[src/rtl/ibex_csr_access_initiator.sv]
// Debug-side CSR access initiator: turns abstract read/write/set/clear commands
// into single-cycle CSR-file accesses, with optional write-verify readback.
module ibex_csr_access_initiator #(
  parameter bit VerifyEn = 1'b1
) (
  input  logic        clk_i,
  input  logic        rst_ni,
  input  logic        debug_mode_i,
  input  logic        req_valid_i,
  output logic        req_ready_o,
  input  logic [11:0] req_addr_i,
  input  logic [1:0]  req_op_i,
  input  logic [31:0] req_wdata_i,
  input  logic        req_verify_i,
  output logic        rsp_valid_o,
  input  logic        rsp_ready_i,
  output logic [31:0] rsp_rdata_o,
  output logic        rsp_err_o,
  output logic        rsp_mismatch_o,
  output logic        csr_access_o,
  output logic [11:0] csr_addr_o,
  output logic [31:0] csr_wdata_o,
  output logic [1:0]  csr_op_o,
  output logic        csr_op_en_o,
  input  logic [31:0] csr_rdata_i,
  input  logic        illegal_csr_insn_i
);

  typedef enum logic [1:0] {
    CSR_OP_READ  = 2'd0,
    CSR_OP_WRITE = 2'd1,
    CSR_OP_SET   = 2'd2,
    CSR_OP_CLEAR = 2'd3
  } csr_op_e;

  typedef enum logic [1:0] {
    IDLE   = 2'd0,
    ACCESS = 2'd1,
    VERIFY = 2'd2,
    RESP   = 2'd3
  } state_e;

  state_e      state_q;
  logic [11:0] addr_q;
  csr_op_e     op_q;
  logic [31:0] wdata_q;
  logic        verify_q;
  logic [31:0] rdata_q;
  logic        err_q;
  logic        mismatch_q;
  logic        rsp_valid_q;
  logic [31:0] expected;
  logic        verify_next;

  // Value the CSR should hold after the committed op, built from the old value.
  always_comb begin
    // NOTE: every combinational output gets a default first so no latch is inferred.
    expected = wdata_q;
    unique case (op_q)
      CSR_OP_SET:   expected = rdata_q | wdata_q;
      CSR_OP_CLEAR: expected = rdata_q & ~wdata_q;
      default:      expected = wdata_q;
    endcase
  end

  assign verify_next = VerifyEn && verify_q && (op_q != CSR_OP_READ) && !illegal_csr_insn_i;

  // NOTE: state uses non-blocking assignments and an asynchronous active-low reset.
  always_ff @(posedge clk_i or negedge rst_ni) begin
    if (!rst_ni) begin
      state_q     <= IDLE;
      addr_q      <= '0;
      op_q        <= CSR_OP_READ;
      wdata_q     <= '0;
      verify_q    <= 1'b0;
      rdata_q     <= '0;
      err_q       <= 1'b0;
      mismatch_q  <= 1'b0;
      rsp_valid_q <= 1'b0;
    end else begin
      unique case (state_q)
        IDLE: begin
          if (req_valid_i) begin
            addr_q   <= req_addr_i;
            op_q     <= csr_op_e'(req_op_i);
            wdata_q  <= req_wdata_i;
            verify_q <= req_verify_i;
            if (debug_mode_i) begin
              state_q <= ACCESS;
            end else begin
              rdata_q     <= '0;
              err_q       <= 1'b1;
              mismatch_q  <= 1'b0;
              rsp_valid_q <= 1'b1;
              state_q     <= RESP;
            end
          end
        end
        ACCESS: begin
          mismatch_q <= 1'b0;
          if (debug_mode_i) begin
            rdata_q <= csr_rdata_i;
            err_q   <= illegal_csr_insn_i;
            if (verify_next) begin
              state_q <= VERIFY;
            end else begin
              rsp_valid_q <= 1'b1;
              state_q     <= RESP;
            end
          end else begin
            rdata_q     <= '0;
            err_q       <= 1'b1;
            rsp_valid_q <= 1'b1;
            state_q     <= RESP;
          end
        end
        VERIFY: begin
          // Mismatch is informational only: WARL fields and counters differ legitimately.
          mismatch_q  <= debug_mode_i && (csr_rdata_i != expected);
          rsp_valid_q <= 1'b1;
          state_q     <= RESP;
        end
        RESP: begin
          if (rsp_ready_i) begin
            rsp_valid_q <= 1'b0;
            state_q     <= IDLE;
          end
        end
        default: state_q <= IDLE;
      endcase
    end
  end

  // CSR bus is held at zero/READ whenever no access is in flight.
  always_comb begin
    csr_access_o = 1'b0;
    csr_op_en_o  = 1'b0;
    csr_op_o     = CSR_OP_READ;
    csr_addr_o   = '0;
    csr_wdata_o  = '0;
    if (debug_mode_i) begin
      if (state_q == ACCESS) begin
        csr_access_o = 1'b1;
        csr_op_en_o  = 1'b1;
        csr_op_o     = op_q;
        csr_addr_o   = addr_q;
        csr_wdata_o  = wdata_q;
      end else if (state_q == VERIFY) begin
        csr_access_o = 1'b1;
        csr_addr_o   = addr_q;
      end
    end
  end

  assign req_ready_o    = (state_q == IDLE);
  assign rsp_valid_o    = rsp_valid_q;
  assign rsp_rdata_o    = rdata_q;
  assign rsp_err_o      = err_q;
  assign rsp_mismatch_o = VerifyEn ? mismatch_q : 1'b0;

endmodule
[config.mk]
export PLATFORM = ihp-sg13g2
export DESIGN_NAME = ibex_csr_access_initiator
export DESIGN_NICKNAME = d
export VERILOG_FILES = /design/src/rtl/ibex_csr_access_initiator.sv
export SDC_FILE = /design/constraint.sdc
export NUM_CORES = 1
export LEC_CHECK = 0
export ABC_CLOCK_PERIOD_IN_PS = 1600
export BUFFER_PORTS_ARGS = -buffer_cell sg13g2_buf_2
export CORE_MARGIN = 22
export CORE_UTILIZATION = 52
export CTS_CLUSTER_DIAMETER = 150
export DETAILED_ROUTE_END_ITERATION = 12
export PLACE_DENSITY = 0.86
export SYNTH_ARGS = -nofsm -noshare
export SYNTH_HDL_FRONTEND = slang
export SYNTH_SLANG_ARGS = --single-unit
[constraint.sdc]
create_clock -name clk_i -period 1.6 [get_ports clk_i]
set_clock_uncertainty 0.05 [all_clocks]
set_input_delay 0.32 -clock clk_i [delete_from_list [all_inputs] [get_ports clk_i]]
set_output_delay 0.32 -clock clk_i [all_outputs]
set_load 0.02 [all_outputs]
[ihp-sg13g2_excerpts/config.mk]
# From ihp-sg13g2/config.mk (excerpt)
# A value set with ?= is a default, which the design's own settings replace.
export DONT_USE_CELLS += \
sg13g2_lgcp_1 \
sg13g2_sighold \
sg13g2_slgcp_1 \
sg13g2_dfrbp_2
export IO_PLACER_V ?= Metal2
export IO_PLACER_H ?= Metal3
export CORE_MARGIN ?= 17.5
export PLACE_DENSITY ?= 0.65
export MIN_ROUTING_LAYER    ?= Metal2
export MAX_ROUTING_LAYER    ?= Metal5
[ihp-sg13g2_excerpts/tech.lef]
# From ihp-sg13g2/lef/sg13g2_tech.lef (excerpt)
LAYER Metal1
  TYPE ROUTING ;
  DIRECTION HORIZONTAL ;
  PITCH 0.42 ;
  WIDTH 0.16 ;
END Metal1
LAYER Metal2
  TYPE ROUTING ;
  DIRECTION VERTICAL ;
  PITCH 0.48 ;
  WIDTH 0.20 ;
END Metal2
LAYER Metal3
  TYPE ROUTING ;
  DIRECTION HORIZONTAL ;
  PITCH 0.42 ;
  WIDTH 0.20 ;
END Metal3
LAYER Metal4
  TYPE ROUTING ;
  DIRECTION VERTICAL ;
  PITCH 0.48 ;
  WIDTH 0.20 ;
END Metal4
LAYER Metal5
  TYPE ROUTING ;
  DIRECTION HORIZONTAL ;
  PITCH 0.42 ;
  WIDTH 0.20 ;
END Metal5
# From ihp-sg13g2/lef/sg13g2_stdcell.lef (excerpt)
SITE CoreSite
  CLASS CORE ;
  SIZE 0.48 BY 3.78 ;
END CoreSite
[ihp-sg13g2_excerpts/setRC.tcl]
# From ihp-sg13g2/setRC.tcl (excerpt)
# Resistance in kohm and capacitance in pF, per um of wire. Final timing uses extracted values instead.
set_layer_rc -layer Metal2 -resistance 2.53519E-03 -capacitance 1.69121E-04
set_layer_rc -layer Metal3 -resistance 1.54329E-03 -capacitance 1.82832E-04
set_layer_rc -layer Metal4 -resistance 6.31424E-04 -capacitance 1.66454E-04
set_layer_rc -layer Metal5 -resistance 6.84051E-04 -capacitance 8.57431E-05
set_wire_rc -signal -resistance 2.07259E-03 -capacitance 1.73072E-04
set_wire_rc -clock -resistance 2.48603E-03 -capacitance 1.44812E-04
[ihp-sg13g2_excerpts/cells.lib]
/* An excerpt, not the whole library; the values are those that the flow read. It holds, for a
   selection of cell families, the type with the most total area after synthesis (run 1). It also
   covers part of the worst setup path after layout (run 1). Some of that path's arcs have their
   delay table, with only the index points near the path's slews and loads. The other tables are
   samples, cut to their first index points. Other cells, attributes and tables are omitted. */
/* ihp-sg13g2/lib/sg13g2_stdcell_typ_1p20V_25C.lib */
library (sg13g2_stdcell_typ_1p20V_25C) {
  delay_model : table_lookup;
  capacitive_load_unit (1,pf);
  leakage_power_unit : "1pW";
  time_unit : "1ns";
  voltage_unit : "1V";
  input_threshold_pct_fall : 50;
  input_threshold_pct_rise : 50;
  nom_temperature : 25;
  nom_voltage : 1.2;
  output_threshold_pct_fall : 50;
  output_threshold_pct_rise : 50;
  slew_lower_threshold_pct_fall : 20;
  slew_lower_threshold_pct_rise : 20;
  slew_upper_threshold_pct_fall : 80;
  slew_upper_threshold_pct_rise : 80;
  operating_conditions (sg13g2_stdcell_typ_1p20V_25C) {
    process : 1;
    temperature : 25;
    voltage : 1.2;
  }
  power_lut_template (POWER_7x7ds1) {
    variable_1 : input_transition_time;
    variable_2 : total_output_net_capacitance;
  }
  lu_table_template (TIMING_DELAY_7x7ds1) {
    variable_1 : input_net_transition;
    variable_2 : total_output_net_capacitance;
  }
  power_lut_template (passive_POWER_7x1ds1) {
    variable_1 : input_transition_time;
  }
  cell (sg13g2_and2_1) {
    area : 9.072;
    cell_leakage_power : 137.61;
    pin (X) {
      direction : "output";
      function : "(A*B)";
      timing () {
        related_pin : "B";
        timing_sense : positive_unate;
        timing_type : combinational;
        cell_rise (TIMING_DELAY_7x7ds1) {
          index_1 ("0.0186, 0.0966, 0.174");
          index_2 ("0.001, 0.0234, 0.039");
          values ( \
            "0.0708644, 0.139707, 0.183297", \
            "0.101782, 0.171414, 0.21506", \
            "0.12286, 0.19369, 0.237393" \
          );
        }
      }
    }
    pin (A) {
      direction : "input";
      capacitance : 0.00254256;
      rise_capacitance : 0.00254437;
      fall_capacitance : 0.00254074;
    }
    pin (B) {
      direction : "input";
      capacitance : 0.00253612;
      rise_capacitance : 0.0025895;
      fall_capacitance : 0.00248274;
    }
  }
  cell (sg13g2_buf_4) {
    area : 14.5152;
    pin (X) {
      direction : "output";
      function : "A";
      timing () {
        related_pin : "A";
        timing_sense : positive_unate;
        timing_type : combinational;
        cell_rise (TIMING_DELAY_7x7ds1) {
          index_1 ("0.0186, 0.0966, 0.174");
          index_2 ("0.001, 0.0936, 0.156");
          values ( \
            "0.0708627, 0.146472, 0.190494", \
            "0.112562, 0.189354, 0.233147", \
            "0.142069, 0.221334, 0.264958" \
          );
        }
      }
    }
    pin (A) {
      direction : "input";
      capacitance : 0.00370215;
      rise_capacitance : 0.0038592;
      fall_capacitance : 0.00354511;
    }
  }
  cell (sg13g2_dfrbpq_1) {
    area : 48.9888;
    cell_leakage_power : 510.516;
    pin (Q) {
      direction : "output";
      function : "IQ";
    }
    pin (CLK) {
      direction : "input";
      capacitance : 0.00276968;
      rise_capacitance : 0.00296935;
      fall_capacitance : 0.00253673;
      internal_power () {
        rise_power (passive_POWER_7x1ds1) {
          index_1 ("0.0186, 0.0966, 0.174");
          values ( \
            "0.0110468, 0.0106605, 0.0106869" \
          );
        }
      }
    }
    pin (D) {
      direction : "input";
      capacitance : 0.00141962;
      rise_capacitance : 0.00140953;
      fall_capacitance : 0.00142972;
    }
    pin (RESET_B) {
      direction : "input";
      capacitance : 0.00508666;
      rise_capacitance : 0.00509659;
      fall_capacitance : 0.00507838;
    }
    ff (IQ,IQN) {
      clear : "RESET_B'";
      clocked_on : "CLK";
      next_state : "D";
    }
  }
  cell (sg13g2_dfrbpq_2) {
    area : 50.8032;
    pin (Q) {
      direction : "output";
      function : "IQ";
      timing () {
        related_pin : "CLK";
        timing_sense : non_unate;
        timing_type : rising_edge;
        cell_rise (TIMING_DELAY_7x7ds1) {
          index_1 ("0.0186, 0.0966");
          index_2 ("0.001, 0.0468");
          values ( \
            "0.167479, 0.239245", \
            "0.205028, 0.276785" \
          );
        }
      }
    }
    pin (CLK) {
      direction : "input";
      capacitance : 0.00277906;
      rise_capacitance : 0.00297907;
      fall_capacitance : 0.00254571;
    }
    pin (D) {
      direction : "input";
      capacitance : 0.00142328;
      rise_capacitance : 0.00141333;
      fall_capacitance : 0.00143324;
    }
    pin (RESET_B) {
      direction : "input";
      capacitance : 0.00513072;
      rise_capacitance : 0.00514108;
      fall_capacitance : 0.00512209;
    }
    ff (IQ,IQN) {
      clear : "RESET_B'";
      clocked_on : "CLK";
      next_state : "D";
    }
  }
  cell (sg13g2_mux2_1) {
    area : 18.144;
    cell_leakage_power : 246.339;
    pin (X) {
      direction : "output";
      function : "(!S*A0)+(S*A1)";
      internal_power () {
        related_pin : "S";
        rise_power (POWER_7x7ds1) {
          index_1 ("0.0186, 0.0966, 0.174");
          index_2 ("0.001, 0.0234");
          values ( \
            "0.00907677, 0.00945737", \
            "0.00898543, 0.00934673", \
            "0.00895423, 0.00924473" \
          );
        }
      }
    }
    pin (A0) {
      direction : "input";
      capacitance : 0.00278055;
      rise_capacitance : 0.00282301;
      fall_capacitance : 0.00273808;
    }
    pin (A1) {
      direction : "input";
      capacitance : 0.00288461;
      rise_capacitance : 0.0029269;
      fall_capacitance : 0.00284232;
    }
    pin (S) {
      direction : "input";
      capacitance : 0.00505031;
      rise_capacitance : 0.00509659;
      fall_capacitance : 0.00500403;
    }
  }
  cell (sg13g2_nand2_2) {
    area : 10.8864;
    pin (Y) {
      direction : "output";
      function : "!(A*B)";
      timing () {
        related_pin : "A";
        timing_sense : negative_unate;
        timing_type : combinational;
        cell_fall (TIMING_DELAY_7x7ds1) {
          index_1 ("0.0186, 0.0966");
          index_2 ("0.001, 0.0468, 0.078");
          values ( \
            "0.027759, 0.128487, 0.194985", \
            "0.0486642, 0.169885, 0.237191" \
          );
        }
      }
    }
    pin (A) {
      direction : "input";
      capacitance : 0.00559162;
      rise_capacitance : 0.00568422;
      fall_capacitance : 0.00549903;
    }
    pin (B) {
      direction : "input";
      capacitance : 0.00571313;
      rise_capacitance : 0.00595231;
      fall_capacitance : 0.00547395;
    }
  }
}
* After elaboration in Yosys (flattened, before gate mapping)
Cells that the tools add are included.
** Storage, ports and cells
- Flip-flop bits (word level) :: 84
- Latch bits :: 0
- Bits in writable memories :: 0
- Memory bits (read-only) :: 0
- Word-level logic and storage cells :: 69
- Memories kept :: 0
** Cells by class
- $add $sub $neg :: 0
- Multipliers :: 0
- Div/mod/pow operators :: 0
- $lt $le $gt $ge :: 0
- Eq/ne operators :: 10
- Shift-type cells :: 0
- Multiplexer cells :: 34
- Bitwise operators :: 3
- Reduce and logical (&&, ||, !) cells :: 13
** Operators by type and width (count)
- $mux W32 :: 5
- $pmux W32 S2 :: 2
- $mux W12 :: 3
- $and A32 B32 Y32 :: 1
- $ne A32 B32 Y1 :: 1
- $not A32 Y32 :: 1
- $or A32 B32 Y32 :: 1
- $mux W1 :: 14
- $mux W2 :: 6
- $eq A2 B2 Y1 const B :: 4
- $pmux W2 S4 :: 1
- $ne A2 B2 Y1 const B :: 3
- $reduce_and A3 Y1 :: 2
- $pmux W1 S4 :: 1
- $reduce_and A2 Y1 :: 2
- $reduce_and A4 Y1 :: 1
- $reduce_bool A2 Y1 :: 2
- $logic_and A1 B1 Y1 :: 3
- $ne A3 B3 Y1 const B :: 1
- $pmux W1 S3 :: 1
- $reduce_bool A3 Y1 :: 1
- $eq A2 B1 Y1 const B :: 1
- $logic_not A2 Y1 :: 1
- $pmux W1 S2 :: 1
- $logic_not A1 Y1 :: 1

* Depth between registers and ports, before layout
Gate-level depths: netlist (run 1).
- Depth in word-level cells :: 6
- Mapped depth :: 9
- Mapped depth without buffers :: 6

* Least setup slack after synthesis (run 1)
Ideal clock, no wire load.
- Path kind :: in2out
- From :: input debug_mode_i
- To :: output csr_wdata_o[22]
- Arrival time :: 0.977 ns
- Path slack :: 0.253 ns
- Stages :: 5
- Path buffers :: 2
- Path through :: nand2_1 nor2_1 buf_2 buf_1 and2_1
** Between the ends
- Cells in the longest elaborated chain, start to end :: 1
** RTL lines
- from (decl) :: RTL line 8 : input logic debug_mode_i,
- $mux W32 :: RTL line 141 : if (debug_mode_i) begin
- to (decl) :: RTL line 22 : output logic [31:0] csr_wdata_o,
Every way passes these cells.

* Final worst setup path (run 1)
- From :: register state_q[0]
- To :: output csr_wdata_o[23]
** Between the ends
- Cells in the longest elaborated chain, start to end :: 3
** RTL lines
- from (decl) :: RTL line 43 : state_e state_q;
- from (signal assigned) :: RTL line 71 : state_q <= IDLE;
- from (signal assigned) :: RTL line 89 : state_q <= ACCESS;
- from (signal assigned) :: RTL line 95 : state_q <= RESP;
- $eq A2 B1 Y1 :: RTL line 142 : if (state_q == ACCESS) begin
- $mux W32 :: RTL line 142
- $mux W32 :: RTL line 141
Every way passes these cells.

* Cells and area after synthesis (run 1), for the excerpt's cell types
** Cells by type
- dfrbpq_1 :: count 84, area of all instances 4115.1 µm²
- mux2_1 :: count 58, area of all instances 1052.4 µm²
- and2_1 :: count 48, area of all instances 435.5 µm²
- buf_4 :: count 1, area of all instances 14.5 µm²
- other types (25) :: count 262, area of all instances 2587.6 µm²
- total :: count 453, area of all instances 8205.0 µm²

* Worst setup path after layout (run 1), arc by arc
With extracted wires. A load is pins plus wire; the timer also models wire resistance, so a delay can differ from the table's value at that load.
** Start of the path
- Path kind :: reg2out
- Clock arrival at the launching flip-flop :: 0.3360 ns
** Arcs
- dfrbpq_2 :: timing arc CLK->Q, transitions rise->rise, wire delay to the input 0.0000 ns, input slew 0.0362 ns, fanout 5, load capacitance 0.0302 pF, cell delay 0.2216 ns, output arrival 0.5576 ns
- nand2_2 :: timing arc A->Y, transitions rise->fall, wire delay to the input 0.0001 ns, input slew 0.0723 ns, fanout 3, load capacitance 0.0151 pF, cell delay 0.0774 ns, output arrival 0.6351 ns
- nor2_2 :: timing arc A->Y, transitions fall->rise, wire delay to the input 0.0002 ns, input slew 0.0628 ns, fanout 2, load capacitance 0.0219 pF, cell delay 0.1187 ns, output arrival 0.7540 ns
- buf_8 :: timing arc A->X, transitions rise->rise, wire delay to the input 0.0004 ns, input slew 0.1095 ns, fanout 8, load capacitance 0.0545 pF, cell delay 0.1185 ns, output arrival 0.8729 ns
- buf_4 :: timing arc A->X, transitions rise->rise, wire delay to the input 0.0018 ns, input slew 0.0424 ns, fanout 8, load capacitance 0.0414 pF, cell delay 0.1165 ns, output arrival 0.9912 ns
- and2_1 :: timing arc B->X, transitions rise->rise, wire delay to the input 0.0002 ns, input slew 0.0565 ns, fanout 1, load capacitance 0.0050 pF, cell delay 0.0981 ns, output arrival 1.0895 ns
- buf_2 :: timing arc A->X, transitions rise->rise, wire delay to the input 0.0001 ns, input slew 0.0352 ns, fanout 1, load capacitance 0.0259 pF, cell delay 0.1020 ns, output arrival 1.1915 ns
** At the end point
- Arrival time :: 1.1921 ns
- Data required time :: 1.2300 ns
- Path slack :: 0.0379 ns

==> metrics.txt, run 1 <==
All-Layer GR Usage 9.64%; Crit Path Class flip-flop to output port; critical-path maximum fanout 8; # IOs between 150 and 200; CTS buffer count 17; diode count 0; power share of the clock group ~15%; multi-input logic area around 3500 sq um; CTS Hold Bufs 0; run status finished, violations left; core area 15,600 sq um; final wirelength roughly 21,000 um; DP Cell Count around 650; pin count of the biggest net entering global routing 17; DR pass1 iterations 5; Setup-failing EPs final 0; logic gate share of total power 34.1%; routability cong. 0.593; most common cell after layout, fill and taps aside buf_2; total power 0.00902 W; fmax 640 MHz; H-Tree Depth 4; Initial Utilization a little over half; crit end category output port; via count 4,117; Arrival @ worst endpoint 1.19 ns; relative slew slack between 80% and 90%; n_taps 0; Max Cap Violations 0; layout cell share with drive strength beyond 1 31.9%; post-route setup slack between 0.03 and 0.04 ns; P_leak 404 nW; Nets 761; global-route wire length before repair 30,700 um; DP HPWL 17,200 um; final hold violation count 0; IO Port Bufs 168; Clk Tree Root Cell buf_4; Synth top area share 50.2%; synthesis-stage register bit count 84; top post-synthesis cells by area dfrbpq_1, mux2_1, and2_1, a22oi_1, a21oi_1; Primary FF master, synth dfrbpq_1; pre-CTS WS between 0.01 and 0.015 ns; ANT nets after route 0; Post-DP Area 9840 sq um; Synth cell types 29; Period minus WS final 1.56 ns; Reg area 4120 sq um; Post-Layout Inst Area ~11,000 sq um; Cell Int Power ~0.0063 W; wire length per cell 30.6 um; Die W 170 um; Avg Inst Size Synth 18.1 sq um; Tightest Pin Transition 0.255 ns; Yosys top cell by area dfrbpq_1; Tcrit/Tclk final 97.6%; fill count a little over 700; Netlist Area Pre-Place 8210 sq um; max-fanout violation count 1; most frequent cells in the layout buf_2, dfrbpq_1, mux2_1; area delta synth->final 28.3%; post-synthesis sequential area ratio between 50% and 60%; net switching share of the total power slightly below 30%; DRC violations left 0; GRT Residual Overflow 0; Worst Hold Class primary input to flip-flop; Die Y 170 um; final cell count without fillers ~690; P per Cell Area 857 nW/um^2; Req. time, crit path 1.23 ns; row count 33; cell count after synthesis 453; Seq pwr share between 50% and 60%; Worst setup SP type flip-flop; number of global-route vias before repair 4,203; Vias/cell 6.00; clock buffer depth 2; DRT iter0 DRCs 224; Synth Net Count 538; post-route core utilization between 60% and 70%; full die area around 29,000 sq um; Clock transition at path regs 0.04 ns; VDD IR max 0.0140 V; fin. max-slew vios 0; Synth Warn # 1; clock sinks 84; failing checks max-fanout violations; initial antenna violation count 0; worst skew pair latency 0.34 ns; TritonCTS clock tree done; sw power between 0.002 and 0.003 W; RSZ-0062 raised after global routing yes
[routing by layer]
metal | wire length (um) | vias to the layer above | global-route usage [%] | share of wire (%)
Metal5 | 0 | - | 0 | 0
Metal4 | 857 | 0 | 0 | 4.1
Metal3 | 9440 | 154 | 15.4 | 45
Metal2 | 10700 | 1877 | 24.2 | 51
Metal1 | - | 2086 | - | -
[stage by stage]
step	hold slack [ns]	setup TNS, ns
after floorplan	0.248	0
after global placement	0.224	0
after detailed placement	0.241	0
after CTS	0.0686	0
after global routing	0.0544	-0.736
final	0.0824	0
[worst paths after layout]
check                                  from         endpoint  slack [ns]  cells past startpoint
worst min-delay path            rsp_ready_i       state_q[1]        0.08                      2
min in group asynchronous            rst_ni       state_q[1]        0.25                      2
worst min register to register    addr_q[8]        addr_q[8]        0.27                      1
worst max-delay path             state_q[0]  csr_wdata_o[23]        0.04                      6
worst max register to register      op_q[1]   rsp_mismatch_o        0.09                      8
max in group asynchronous            rst_ni      wdata_q[28]        0.83                      3
[area by class of cell]
type                            instances  share of cell area (%)
Clock buffer                           17                    3.72
Clock inverter                         12                   0.620
Inverter                               42                    2.17
Multi-Input combinational cell        296                    33.3
Sequential cell                        84                    39.1
Timing Repair Buffer                  235                    21.1
[state kept, by name, summed over array words and instances, names as in the netlist]
name,count
wdata_q,32
rsp_err_o,1
rsp_mismatch_o,1
rsp_valid_o,1
state_q,2
addr_q,12
op_q,2
verify_q,1
rsp_rdata_o,32
[power by group through the flow]
stage	registers (W)	logic [W]	clock network [W]
2_1_floorplan	0.00459	0.00195	0
3_3_place_gp	0.00457	0.00284	0
3_5_place_dp	0.00461	0.00295	0
4_1_cts	0.00459	0.00298	0.00136
5_1_grt	0.00468	0.00332	0.00144
6_report	0.00460	0.00308	0.00134
[Yosys cell counts, types with 11 or more instances]
cell,count
a21oi_1,30
a22oi_1,40
and2_1,48
buf_1,13
buf_2,11
dfrbpq_1,84
inv_1,42
mux2_1,58
nand2_1,17
nand4_1,12
nor2b_1,11
xnor2_1,13
[worst max-delay path: stages, from the launching register on]
cell and delay (ns):
dfrbpq_2 0.22, nand2_2 0.08, nor2_2 0.12, buf_8 0.12, buf_4 0.12, and2_1 0.10, buf_2 0.10
[cell families after synthesis]
logic type / after synthesis / synth area share, %
and+or+nand+nor: 127 / 14.6
AOI/OAI and AO/OA: 89 / 11.2
DFF: 84 / 50.2
buffers and inverters: 73 / 7.32
muxes: 58 / 12.8
xor gates and xnor gates: 22 / 3.89
[what timing repair did]
| action | 4_1_cts | 5_1_grt |
|---|---|---|
| setup buffers | 0 | 8 |
| pin swaps | 0 | 2 |
| setup endpoints to repair | 42 | 39 |
| gates resized for setup | 9 | 24 |
No activity file was read; power rests on OpenSTA's default activity.
==> run 2, diff against run 1 <==
Settings changed: CORE_ASPECT_RATIO set to 1.25.
==> run 2 against run 1 <==
The run still ends with max-fanout violations unresolved. Wire length rose by 0.49%. Highest routed layer is now Metal5. Setup slack better by 0.051 ns. Worst hold slack improved by 0.0058 ns. Fmax rose by 3.4%. Global-route usage up 0.19 points. Total power shrank 0.80%. Non-clock buffer count decreased by 4. Cell area down 1.3%. Critical path depth unchanged. Register-to-register slack improved by 0.05 ns. Flip-flop and latch count unchanged. Clock power is essentially flat.
==> metrics.txt, run 2 (synthesis results as in run 1) <==
run status finished, violations left; failing checks max-fanout violations; row count 36 (+9.1%); Die Y 184 um (+8.7%); min-delay src rsp_ready_i; # IOs 169 (unchanged); global-route wire length before repair 30,900 um (+0.56%); initial antenna violation count 0 (unchanged); P per Cell Area 861 nW/um^2 (+0.48%); Vias/cell 5.99 (-0.22%); worst r2r src op_q[1]; multi-input logic area 3500 sq um (-0.16%); Tcrit/Tclk final 94.5% (-3.2 points); via count 4,084 (-0.80%); crit end category output port; GR Util Metal2 25.7% (+1.4 points); DP HPWL 17,300 um (+0.54%); Crit Path Class flip-flop to output port; Initial Utilization 53.9% (+1.4 points); DP Cell Count 649 (unchanged); worst path cell trace nand2_2, nor2_2, buf_2, buf_4, and2_1, buf_2; Die W 156 um (-7.8%); diode count 0 (unchanged); worst hold margin 0.0882 ns (+0.00579 ns); Clock transition at path regs 0.03 ns (about the same); IO Port Bufs 168 (unchanged); Reg area 4120 sq um (about the same); fmax 662 MHz (+3.4%); Critical Path Most Common Cell buf_2; post-route setup slack 0.0887 ns (+0.0507 ns); final wirelength 21,100 um (+0.49%); power share of the clock group 14.9% (about the same); ANT nets after route 0 (unchanged); Cell Int Power 0.00629 W (-0.62%); Arrival @ worst endpoint 1.14 ns (-0.05 ns); Clk Tree Root Cell buf_4; net switching share of the total power 29.7% (-0.13 points); logic gate share of total power 33.2% (-0.9 points); hold path endpoint state_q[1]; layout cell share with drive strength beyond 1 32.3% (+0.33 points); worst skew pair latency 0.34 ns (about the same); clock sinks 84 (unchanged); core area 15,200 sq um (-2.6%); Metal4 Use GR 0.271% (+0.27 points); critical-path maximum fanout 8 (unchanged); n_taps 0 (unchanged); WHS Path Cells 2 (unchanged); RR Endpoint rsp_mismatch_o; Tightest Pin Transition 0.226 ns (-0.0285 ns); Setup-failing EPs final 0 (unchanged); pre-CTS WS 0.00354 ns (-0.00792 ns); Post-Layout Inst Area 10,400 sq um (-1.3%); Post-DP Area 9840 sq um (unchanged); most common cell after layout, fill and taps aside buf_2; area delta synth->final 26.6%; VDD IR max 0.0112 V (-20%); TritonCTS clock tree done; Worst setup SP type flip-flop; DR pass1 iterations 4 (-1); CTS Hold Bufs 0 (unchanged); final hold violation count 0 (unchanged); DRT iter0 DRCs 199 (-11%); Period minus WS final 1.51 ns (-0.0507 ns); relative slew slack 91.0% (+1.1 points); number of global-route vias before repair 4,143 (-1.4%); pin count of the biggest net entering global routing 17 (unchanged); H-Tree Depth 4 (unchanged); fill count 734 (+2.4%); routability cong. 0.585 (-1.3%); reg2reg path depth 8 (unchanged); CP top delay family buffers and inverters; Seq pwr share 51.8% (+0.8 points); Req. time, crit path 1.23 ns (about the same); P_leak 374 nW (-7.5%); clock buffer depth 2 (unchanged); Worst Hold Class primary input to flip-flop; CTS buffer count 17 (unchanged); total power 0.00895 W (-0.80%); most frequent cells in the layout buf_2, dfrbpq_1, mux2_1; final cell count without fillers 682 (-0.58%); Max Cap Violations 0 (unchanged); DRC violations left 0 (unchanged); Nets 757 (-0.53%); Crit path largest cell delay 0.22 ns (about the same); busiest layer in global routing Metal2; full die area 28,800 sq um (+0.24%); GR Layer Usage Metal3 14.7% (-0.69 points); fin. max-slew vios 0 (unchanged); GRT Residual Overflow 0 (unchanged); R2R Setup Slk 0.14 ns (+0.05 ns); CP bufs+invs 3 (unchanged); sw power 0.00265 W (-1.2%); max-fanout violation count 1 (unchanged); wire length per cell 30.9 um (+1.1%); Worst path slowest cell dfrbpq_2; All-Layer GR Usage 9.83% (+0.19 points)
## run 2: cell types whose count changed in the layout (fill, tap and decap cells not counted), moves of 3 or more
cell    previous run  this run
buf_8             25        18
and2_2             4         1
buf_1             46        39
and2_1            44        47
buf_2            173       184
## run 2: worst max-delay path by stage
| stage | slack [ns] | cells past startpoint | endpoint | from |
|---|---|---|---|---|
| 5_1_grt | -0.003 | 6 | csr_wdata_o[12] | state_q[0] |
| 2_1_floorplan | 0.25 | 5 | csr_wdata_o[22] | debug_mode_i |
| 3_5_place_dp | 0.004 | 8 | rsp_mismatch_o | op_q[1] |
| 6_report | 0.09 | 6 | csr_wdata_o[12] | state_q[0] |
| 3_3_place_gp | 0.07 | 8 | rsp_mismatch_o | op_q[1] |
| 4_1_cts | 0.001 | 6 | csr_wdata_o[22] | state_q[0] |
## run 2: cell type report
| type | instances | share of cell area (%) |
|---|---|---|
| Clock buffer | 17 | 3.77 |
| Clock inverter | 12 | 0.628 |
| Inverter | 42 | 2.20 |
| Multi-Input combinational cell | 296 | 33.7 |
| Sequential cell | 84 | 39.6 |
| Timing Repair Buffer | 231 | 20.1 |
## run 2: worst reg2reg max path, delay by kind of cell (launching register included)
family	cells	stage delay [ns]
AO/OA/AOI/OAI	1	0.08
buffers and inverters	2	0.30
AND/OR/NAND/NOR	3	0.40
multiplexers	1	0.13
flip-flops	1	0.24
XOR/XNOR	1	0.13
## run 2: stage by stage
step | util (%) | TNS [ns]
CTS | 67.8 | 0
global route | 68.3 | -0.00349
finish | 68.3 | 0
global placement | 64.7 | 0
detailed placement | 64.7 | 0
floorplan | - | 0
## run 2: power groups by stage
| stage | combinational [W] | sequential [W] | clock (W) |
|---|---|---|---|
| after global placement | 0.00279 | 0.00461 | 0 |
| after global routing | 0.00325 | 0.00473 | 0.00143 |
| after detailed placement | 0.00290 | 0.00465 | 0 |
| after floorplan | 0.00195 | 0.00459 | 0 |
| final | 0.00297 | 0.00464 | 0.00134 |
| after CTS | 0.00293 | 0.00464 | 0.00135 |
## run 2: timing repair
item	in CTS	in global routing
setup buffers	0	4
gates resized for setup	10	10
pin swaps	0	1
setup endpoints to repair	40	39
gates cloned	0	0
## run 2: routing by layer
metal	up-vias	routed length, um
Metal3	107	8840
Metal1	2082	-
Metal5	-	2
Metal2	1893	11500
Metal4	2	756
==> run 3, diff against run 2 <==
Settings changed: ABC_AREA set to 1, BUFFER_PORTS_ARGS -buffer_cell sg13g2_buf_2 to -buffer_cell sg13g2_buf_4.
==> run 3 against run 2 <==
The run still ends with max-fanout violations unresolved. Clock power grew 63%. Global-route usage grew 0.40 points. Clock-buffer cell count unchanged. Sequential power is 0.9% lower. Core utilization grew 6.9 points. Total power rose by 21%. Register-to-register slack about the same. Critical path type unchanged. Largest cell class unchanged. Largest power group unchanged. Highest routed layer is now Metal4.
==> metrics.txt, run 3 <==
Synth top area share 49.1% (-1.0 points); clock sinks 84 (unchanged); CTS buffer count 17 (unchanged); min-delay src illegal_csr_insn_i; diode count 0 (unchanged); WHS Path Cells 3 (+1); Period minus WS final 1.52 ns (+0.0108 ns); Die Y 186 um (+0.79%); core area 15,800 sq um (+4.1%); Tightest Pin Transition 0.239 ns (+0.0131 ns); Crit Path Class flip-flop to output port; Post-Layout Inst Area 11,900 sq um (+15%); # IOs 169 (unchanged); DRC violations left 0 (unchanged); DR pass1 iterations 4 (unchanged); top cells by count, synth nand2_1, dfrbpq_1, nor2_1; Req. time, crit path 1.23 ns (about the same); Synth cell types 21 (-28%); Max Cap Violations 0 (unchanged); layout cell share with drive strength beyond 1 29.4% (-2.8 points); TritonCTS clock tree done; fmax 657 MHz (-0.71%); wire length per cell 26.5 um (-14%); Post-DP Area 11,000 sq um (+12%); final wirelength 21,600 um (+2.4%); DRT iter0 DRCs 252 (+27%); routability cong. 0.567 (-3.1%); setup TNS 0 ns (unchanged); Avg Inst Size Synth 14.4 sq um (-20%); RR Endpoint rsp_mismatch_o; ANT nets after route 0 (unchanged); area delta synth->final 42.1%; relative slew slack 90.5% (-0.52 points); initial antenna violation count 0 (unchanged); critical-path maximum fanout 8 (unchanged); cell count after synthesis 580 (+28%); most frequent cells in the layout buf_4, nand2_1, inv_1; Clk Tree Root Cell buf_8; max-fanout violation count 1 (unchanged); Worst Hold Class primary input to flip-flop; synthesis-stage register bit count 84 (unchanged); reg2reg path depth 13 (+5); pin count of the biggest net entering global routing 17 (unchanged); Synth Net Count 665 (+24%); most common cell after layout, fill and taps aside buf_4; global-route wire length before repair 32,700 um (+5.9%); R2R Setup Slk 0.14 ns (about the same); IO Port Bufs 168 (unchanged); clock buffer depth 2 (unchanged); failing checks max-fanout violations; P per Cell Area 907 nW/um^2 (+5.3%); worst hold margin 0.147 ns (+0.0592 ns); All-Layer GR Usage 10.2% (+0.40 points); via count 4,520 (+11%); Netlist Area Pre-Place 8380 sq um (+2.1%); Arrival @ worst endpoint 1.15 ns (about the same); n_taps 0 (unchanged); Yosys top cell by area dfrbpq_1; worst skew pair latency 0.29 ns (-0.05 ns); GRT Residual Overflow 0 (unchanged); P_leak 351 nW (-6.0%); fin. max-slew vios 0 (unchanged); worst r2r src op_q[1]; run status finished, violations left; Nets 891 (+18%); final hold violation count 0 (unchanged); top post-synthesis cells by area dfrbpq_1, nand2_1, nor2_1, inv_1, a21oi_1; Vias/cell 5.54 (-7.5%); Clock transition at path regs 0.03 ns (about the same); Setup-failing EPs final 0 (unchanged); DP HPWL 17,700 um (+2.3%); count leader, synth nand2_1; Initial Utilization 52.9% (-1.0 points); Tcrit/Tclk final 95.1% (+0.67 points); crit end category output port; Die W 158 um (+0.75%); row count 37 (+2.8%); hold path endpoint rsp_err_o; VDD IR max 0.0147 V (+31%); post-synthesis sequential area ratio 49.1% (-1.0 points); Primary FF master, synth dfrbpq_1; number of global-route vias before repair 4,617 (+11%); full die area 29,300 sq um (+1.5%); Worst setup SP type flip-flop; H-Tree Depth 4 (unchanged); Synth Warn # 1 (unchanged)
==> run 3: changes by cell type in the layout (fill, tap and decap cells not counted), sizes merged, moves of 9 or more <==
cell / previous run / this run
inv: 54 / 87
mux2: 58 / 13
a21oi: 30 / 39
xor2: 9 / 0
nand3: 5 / 38
xnor2: 13 / 24
and2: 48 / 0
nand2: 17 / 140
nor2: 11 / 87
a22oi: 40 / 0
o21ai: 10 / 37
nand4: 12 / 0
==> run 3: metal layers <==
layer / share of wire [%] / GRT usage (%) / up-vias / wire length (um)
Metal5: 0 / 0 / - / 0
Metal4: 4.5 / 0.429 / 0 / 967
Metal3: 40 / 14.4 / 125 / 8590
Metal1: - / - / 2338 / -
Metal2: 56 / 27.7 / 2057 / 12000
==> run 3: kinds of logic after synthesis <==
| family | count (synthesis) | synth area share, % |
|---|---|---|
| compound gates | 76 | 8.23 |
| xor+xnor | 24 | 4.16 |
| buf+inv | 102 | 8.77 |
| flops | 84 | 49.1 |
| mux | 13 | 2.82 |
| simple gates | 281 | 26.9 |
==> run 3: power by group <==
| group | internal, W | switching, W |
|---|---|---|
| clock network | 0.00152 | 0.000675 |
| logic | 0.00180 | 0.00221 |
| registers | 0.00415 | 0.000447 |
==> run 3: how the worst max path moves through the flow <==
stage,end,start,slack (ns),depth (start not counted)
5_1_grt,csr_wdata_o[28],state_q[0],-0.007,6
6_report,csr_wdata_o[5],state_q[0],0.08,6
3_5_place_dp,csr_wdata_o[5],debug_mode_i,0.001,7
2_1_floorplan,csr_op_o[0],debug_mode_i,0.29,6
4_1_cts,csr_wdata_o[5],state_q[0],-0.01,6
3_3_place_gp,csr_wdata_o[15],debug_mode_i,0.08,7
==> run 3: repair_timing <==
item                       CTS  global route
gates resized for setup      5             9
setup buffers                0             3
setup endpoints to repair   40            40
pin swaps                    0             2
hold buffers                 0             0
==> run 3: layout make-up <==
cell class	count	area, sq um
Clock buffer	17	749
Clock inverter	12	65.3
Fill cell	709	3940
Inverter	75	415
Multi-Input combinational cell	394	3550
Sequential cell	84	4120
Timing Repair Buffer	234	3010
==> run 3: through the flow <==
step | total power (W) | std cells | worst slack [ns] | utilization, %
final | 0.0108 | 816 | 0.0779 | 75.2
after global routing | 0.0114 | 816 | -0.00671 | 75.2
after CTS | 0.0108 | 813 | -0.0108 | 74.7
after detailed placement | 0.00855 | 784 | 0.000974 | 69.4
after global placement | 0.00841 | 784 | 0.0755 | 69.4
after floorplan | 0.00690 | 580 | 0.292 | -
==> run 3: critical path: stages, from the launching register on <==
cell      delay (ns)
dfrbpq_2        0.21
nand2_2         0.06
nor2_2          0.13
inv_4           0.11
buf_8           0.11
nor2_1          0.09
buf_4           0.13
